--- src/rtl/unary_add_pkg.sv ---
// Shared types and constants for the unary adder scheduler.
// Pure definitions: no latency, no backpressure.
package unary_add_pkg;

    localparam int OPW          = 3;
    localparam int FLUSH_CYCLES = 2;
    localparam int DRAIN_MAX    = 9;
    localparam int CNTW         = 4;

    typedef enum logic [2:0] {
        IDLE,
        FEED,
        FLUSH,
        DRAIN,
        RESP
    } state_t;

    function automatic logic [OPW-1:0] sat_inc(input logic [OPW-1:0] v);
        return (&v) ? v : v + OPW'(1);
    endfunction

endpackage

--- src/rtl/unary_rr_arb2.sv ---
// Two-way round-robin arbiter; grant is combinational from valid and last_grant.
// Pointer moves only when the caller reports an accepted grant.
module unary_rr_arb2 (
    input  logic       clk,
    input  logic       rst_n,
    input  logic [1:0] valid,
    input  logic       take,
    input  logic       taken_id,
    output logic [1:0] grant
);

    logic last_grant;

    always_ff @(posedge clk or negedge rst_n) begin
        if (!rst_n) begin
            last_grant <= 1'b1;
        end else if (take) begin
            last_grant <= taken_id;
        end
    end

    // On a tie the requester not served last wins; reset value favours requester 0.
    always_comb begin
        grant = 2'b00;
        case (valid)
            2'b01:   grant = 2'b01;
            2'b10:   grant = 2'b10;
            2'b11:   grant = last_grant ? 2'b01 : 2'b10;
            default: grant = 2'b00;
        endcase
    end

endmodule

--- src/rtl/unary_add_sched.sv ---
// Arbitrates two requesters onto a unary adder: feed max(a,b), flush 2, drain until first 0.
// Latency ~ 2 + max(a,b) + 2 + drain cycles; rsp_ready low stalls in RESP with adder idle.
module unary_add_sched
    import unary_add_pkg::*;
(
    input  logic           clk,
    input  logic           rst_n,
    input  logic [1:0]     req_valid,
    output logic [1:0]     req_ready,
    input  logic [OPW-1:0] req0_a,
    input  logic [OPW-1:0] req0_b,
    input  logic [OPW-1:0] req1_a,
    input  logic [OPW-1:0] req1_b,
    output logic           rsp_valid,
    input  logic           rsp_ready,
    output logic           rsp_id,
    output logic [OPW-1:0] rsp_sum,
    output logic           rsp_carry,
    output logic           add_en,
    output logic           add_rw,
    output logic           add_a,
    output logic           add_b,
    input  logic           add_dout,
    input  logic           add_c
);

    state_t          state, state_nxt;
    logic [OPW-1:0]  a_left, a_left_nxt, b_left, b_left_nxt;
    logic [OPW-1:0]  sum_cnt, sum_nxt;
    logic            carry_seen, carry_nxt;
    logic [CNTW-1:0] cyc_cnt, cyc_nxt;
    logic            owner, owner_nxt;

    logic [1:0]      req_ready_nxt;
    logic            rsp_valid_nxt, rsp_id_nxt, rsp_carry_nxt;
    logic [OPW-1:0]  rsp_sum_nxt;
    logic            add_en_nxt, add_rw_nxt, add_a_nxt, add_b_nxt;

    logic [1:0]      grant;
    logic            xfer, take, done;
    logic [OPW-1:0]  op_a, op_b;

    assign xfer = |(req_valid & req_ready);

    unary_rr_arb2 u_arb (
        .clk      (clk),
        .rst_n    (rst_n),
        .valid    (req_valid),
        .take     (take),
        .taken_id (req_ready[1]),
        .grant    (grant)
    );

    // Output registers carry the values for the state being entered, so every port is a flop.
    always_comb begin
        state_nxt     = state;
        a_left_nxt    = a_left;
        b_left_nxt    = b_left;
        sum_nxt       = sum_cnt;
        carry_nxt     = carry_seen;
        cyc_nxt       = cyc_cnt;
        owner_nxt     = owner;
        req_ready_nxt = 2'b00;
        rsp_valid_nxt = rsp_valid;
        rsp_id_nxt    = rsp_id;
        rsp_sum_nxt   = rsp_sum;
        rsp_carry_nxt = rsp_carry;
        add_en_nxt    = 1'b0;
        add_rw_nxt    = 1'b0;
        add_a_nxt     = 1'b0;
        add_b_nxt     = 1'b0;
        take          = 1'b0;
        done          = 1'b0;
        op_a          = req_ready[1] ? req1_a : req0_a;
        op_b          = req_ready[1] ? req1_b : req0_b;

        case (state)
            IDLE: begin
                if (req_ready != 2'b00) begin
                    // Offer is open for exactly this cycle; operands only sampled on transfer.
                    if (xfer) begin
                        take       = 1'b1;
                        owner_nxt  = req_ready[1];
                        sum_nxt    = '0;
                        carry_nxt  = 1'b0;
                        add_en_nxt = 1'b1;
                        if (op_a == '0 && op_b == '0) begin
                            state_nxt = FLUSH;
                            cyc_nxt   = '0;
                        end else begin
                            state_nxt  = FEED;
                            add_a_nxt  = (op_a != '0);
                            add_b_nxt  = (op_b != '0);
                            a_left_nxt = (op_a != '0) ? op_a - OPW'(1) : op_a;
                            b_left_nxt = (op_b != '0) ? op_b - OPW'(1) : op_b;
                        end
                    end
                end else if (|req_valid) begin
                    req_ready_nxt = grant;
                end
            end

            FEED: begin
                carry_nxt  = carry_seen | add_c;
                add_en_nxt = 1'b1;
                if (a_left == '0 && b_left == '0) begin
                    state_nxt = FLUSH;
                    cyc_nxt   = '0;
                end else begin
                    add_a_nxt  = (a_left != '0);
                    add_b_nxt  = (b_left != '0);
                    a_left_nxt = (a_left != '0) ? a_left - OPW'(1) : a_left;
                    b_left_nxt = (b_left != '0) ? b_left - OPW'(1) : b_left;
                end
            end

            FLUSH: begin
                carry_nxt  = carry_seen | add_c;
                add_en_nxt = 1'b1;
                if (cyc_cnt == CNTW'(FLUSH_CYCLES - 1)) begin
                    state_nxt  = DRAIN;
                    add_rw_nxt = 1'b1;
                    cyc_nxt    = '0;
                end else begin
                    cyc_nxt = cyc_cnt + CNTW'(1);
                end
            end

            DRAIN: begin
                carry_nxt = carry_seen | add_c;
                // First sample predates the read command and is discarded.
                if (cyc_cnt != '0) begin
                    if (add_dout) sum_nxt = sat_inc(sum_cnt);
                    else          done    = 1'b1;
                end
                if (cyc_cnt == CNTW'(DRAIN_MAX - 1)) done = 1'b1;
                if (done) begin
                    state_nxt     = RESP;
                    rsp_valid_nxt = 1'b1;
                    rsp_id_nxt    = owner;
                    rsp_sum_nxt   = sum_nxt;
                    rsp_carry_nxt = carry_nxt;
                end else begin
                    add_en_nxt = 1'b1;
                    add_rw_nxt = 1'b1;
                    cyc_nxt    = cyc_cnt + CNTW'(1);
                end
            end

            RESP: begin
                if (rsp_ready) begin
                    rsp_valid_nxt = 1'b0;
                    state_nxt     = IDLE;
                end
            end

            default: state_nxt = IDLE;
        endcase
    end

    always_ff @(posedge clk or negedge rst_n) begin
        if (!rst_n) begin
            state      <= IDLE;
            a_left     <= '0;
            b_left     <= '0;
            sum_cnt    <= '0;
            carry_seen <= 1'b0;
            cyc_cnt    <= '0;
            owner      <= 1'b0;
            req_ready  <= 2'b00;
            rsp_valid  <= 1'b0;
            rsp_id     <= 1'b0;
            rsp_sum    <= '0;
            rsp_carry  <= 1'b0;
            add_en     <= 1'b0;
            add_rw     <= 1'b0;
            add_a      <= 1'b0;
            add_b      <= 1'b0;
        end else begin
            state      <= state_nxt;
            a_left     <= a_left_nxt;
            b_left     <= b_left_nxt;
            sum_cnt    <= sum_nxt;
            carry_seen <= carry_nxt;
            cyc_cnt    <= cyc_nxt;
            owner      <= owner_nxt;
            req_ready  <= req_ready_nxt;
            rsp_valid  <= rsp_valid_nxt;
            rsp_id     <= rsp_id_nxt;
            rsp_sum    <= rsp_sum_nxt;
            rsp_carry  <= rsp_carry_nxt;
            add_en     <= add_en_nxt;
            add_rw     <= add_rw_nxt;
            add_a      <= add_a_nxt;
            add_b      <= add_b_nxt;
        end
    end

endmodule

--- config.mk ---
export PLATFORM = ihp-sg13g2
export DESIGN_NAME = unary_add_sched
export DESIGN_NICKNAME = d
export VERILOG_FILES = /design/src/rtl/unary_add_pkg.sv /design/src/rtl/unary_rr_arb2.sv /design/src/rtl/unary_add_sched.sv
export SDC_FILE = /design/constraint.sdc
export NUM_CORES = 1
export LEC_CHECK = 0
export BUFFER_PORTS_ARGS = -buffer_cell sg13g2_buf_2
export CAP_MARGIN = 5
export CORE_MARGIN = 20
export CORE_UTILIZATION = 25
export DETAILED_ROUTE_END_ITERATION = 8
export SETUP_SLACK_MARGIN = 0.1
export SYNTH_ARGS = -nofsm -noshare
export SYNTH_HDL_FRONTEND = slang
export SYNTH_SLANG_ARGS = --single-unit
--- constraint.sdc ---
create_clock -name clk -period 3.2 [get_ports clk]
set_input_delay 0.48 -clock clk [delete_from_list [all_inputs] [get_ports clk]]
set_output_delay 0.48 -clock clk [all_outputs]
set_load 0.03 [all_outputs]
==> metrics.yaml <==
status:
  outcome: "complete, no violations"
critical_path:
  critPathBufInv: 2
  cp_slowest_cell: "o21ai_1"
  cp-end-kind: "flip-flop"
  crit_type: "flip-flop to flip-flop"
  r2r_start: "req_ready[1]"
  critPathArrivalTime_ns: 1.68
  critPathMaxStageDelay_ns: 0.33
  start_kind: "flip-flop"
  cp.required_ns: 3.31
  cp_top_family: "compound AO/OA/AOI/OAI gates"
  path_cells: "buf_1 > inv_1 > nor4_1 > nor4_1 > o21ai_1 > a21o_1 > a21o_1"
  startpoint: "req_ready[1]"
  worst-path-max-fanout: 8
yosys:
  synth_cells: 235
  synth_area_um2: 3455
  avgSynthCellArea_um2: 14.70
  synth_nets: 254
  synth.most_common_cell: "dfrbpq_1"
  yosys-top-cells-count: "31 x dfrbpq_1, 23 x nand2_1, 23 x nor2_1"
  yosysSeqAreaShare_pct: 43.96
  post-synth-top-area-fraction_pct: 43.96
  synthTopCellsByArea: "dfrbpq_1 44%, a21oi_1 5.5%, o21ai_1 5.5%"
  ys_types: 29
  yosys_warnings: 1
  ys_seq_elements: 31
  yosysTopAreaCell: "dfrbpq_1"
  synth_ff_type: "dfrbpq_1"
floorplan:
  num_rows: 30
  fp.dieH_um: 157.6
  die_w_um: 157.6
  taps: 0
  core-area_um2: 13280
  start_util_pct: 26.01
  pin_count: 31
  die_area_um2: 24820
timing:
  fmax_ghz: 0.6373
  drv_fanout: 0
  finalMaxSlewViolations: 0
  max_slew_margin_pct: 78.61
  tightest_slew_ns: 0.5363
  min_period_over_period_pct: 49.04
  rsz0062_at_grt: "no"
  hold_violations: 0
  fin_tns_setup_ns: 0
  finalSetupViolCount: 0
  skew_ns: 0.002738
  period_needed_ns: 1.569
  fin_ws_ns: 1.631
cts:
  postCtsSetupBuffers: 0
  cts_buffers: 9
  cts.htree.levels: 3
  cts_buffer_depth: 2
  cts_resized: 0
  clkLatencyLatePin_ns: 0.22
  cts.sinks: 31
  clkTransAtPathRegs_ns: 0.04
  cts_tree: "built"
  postCtsHoldBufs: 0
  cts_root_buf: "buf_4"
placed_design:
  placedCellCount: 270
  dp_hpwl_mm: 5.233
  place.gp.congestion: 0.4873
  post-place-ws_ns: 1.452
  io_buffer_count: 30
detailed_routing:
  drc: 0
  via_per_inst: 6.261
  wl_per_cell_um: 23.43
  vias: 1753
  wl_mm: 6.561
  final_antenna_net_count: 0
  drt-initial-drc-count: 103
  drt-pass1-iter-count: 4
worst_hold_path:
  min_from: "rsp_sum[0]"
  hp-class: "flip-flop to flip-flop"
flow_run:
  maxCapViolations: 0
global_routing:
  grt_max_degree: 9
  grt_first_pass_wirelength_mm: 10.65
  gr-total-overflow: 0
  antenna_found_initial: 0
  grt.total_usage_pct: 3.795
  grt_pass1_vias: 1807
layout:
  diodes: 0
  drive_gt1_share_pct: 15.71
  area_growth_pct: 11.87
  post-route-util_pct: 29.10
  fillers: 924
  fin_nets: 300
  fin_cells: 280
power:
  peakVddDrop_v: 0.003485
  power_w: 0.001701
  leakagePower_nw: 598.0
  powerDensity_nw_per_um2: 440.0
[kinds of logic after synthesis]
group	Yosys count	synth area share, %
AOI/OAI and AO/OA	54	15.33
buffers and inverters	21	4.727
muxes	8	4.202
DFF	31	43.96
and+or+nand+nor	121	31.78
[layer usage]
metal	track usage (%)	vias up	routed length (um)
Metal2	9.412	778	3467
Metal1	-	944	-
Metal5	0	-	0
Metal3	6.133	31	2968
Metal4	0	0	125
[registers in the layout (all words and copies together), names as in the netlist]
name / count
carry_seen: 1
rsp_carry: 1
state: 3
rsp_id: 1
owner: 1
b_left: 3
rsp_sum: 3
add_b: 1
add_a: 1
a_left: 3
req_ready: 2
u_arb.last_grant: 1
rsp_valid: 1
add_rw: 1
cyc_cnt: 4
sum_cnt: 3
add_en: 1
[report_power, final]
part | total [W] | switching (W) | internal (W)
sequential | 0.000827 | 0.0000742 | 0.000753
combinational | 0.000681 | 0.000410 | 0.000271
clock | 0.000193 | 0.0000886 | 0.000103
[cells in the final DEF, fill, tap and decap left out, drive strengths merged]
master  netlist  final
nand2        23     23
and4          2      2
nor3         19     19
a21o          6      6
a221oi        1      1
and3          5      5
or2           3      3
nand4         2      2
a22oi         4      4
nor4          8      8
nand3b        1      1
and2          7      7
dfrbpq       31     31
nand3        11     11
nor2         23     23
nor2b         7      7
a21oi        22     22
inv          13     14
buf           8     52
o21ai        21     21
nand2b        8      8
or3           2      2
mux2          8      8
[stage by stage]
stage | instance area, um^2 | hold WS, ns
after floorplan | 3455 | 0.2699
after global placement | 3729 | 0.2749
after detailed placement | 3729 | 0.2765
after CTS | 3865 | 0.2866
after global routing | 3865 | 0.3081
final | 3865 | 0.2842
[worst reg2reg max path, delay by kind of cell (launching register included)]
family          cells  stage delay, ns
buf+inv             2            0.32
simple gates        2            0.37
flops               1            0.20
compound gates      3            0.58
[worst paths after layout]
path | end | slack, ns | depth (start not counted)
max | a_left[1] | 1.63 | 7
min | rsp_sum[0] | 0.28 | 2
max reg2reg | a_left[1] | 1.63 | 7
min reg2reg | rsp_sum[0] | 0.28 | 2
max in group asynchronous | u_arb.last_grant | 2.22 | 3
min in group asynchronous | rsp_sum[1] | 0.46 | 1
[area by class of cell]
cell class / instances / area, um^2 / area share (%)
sequential: 31 / 1519 / 39.30
inverter: 13 / 70.76 / 1.831
multi-input combinational: 183 / 1773 / 45.87
clock inverter: 1 / 5.443 / 0.1408
clock buffer: 9 / 130.6 / 3.380
timing repair buffer: 43 / 366.5 / 9.484
Power figures use the tool's default switching activity.
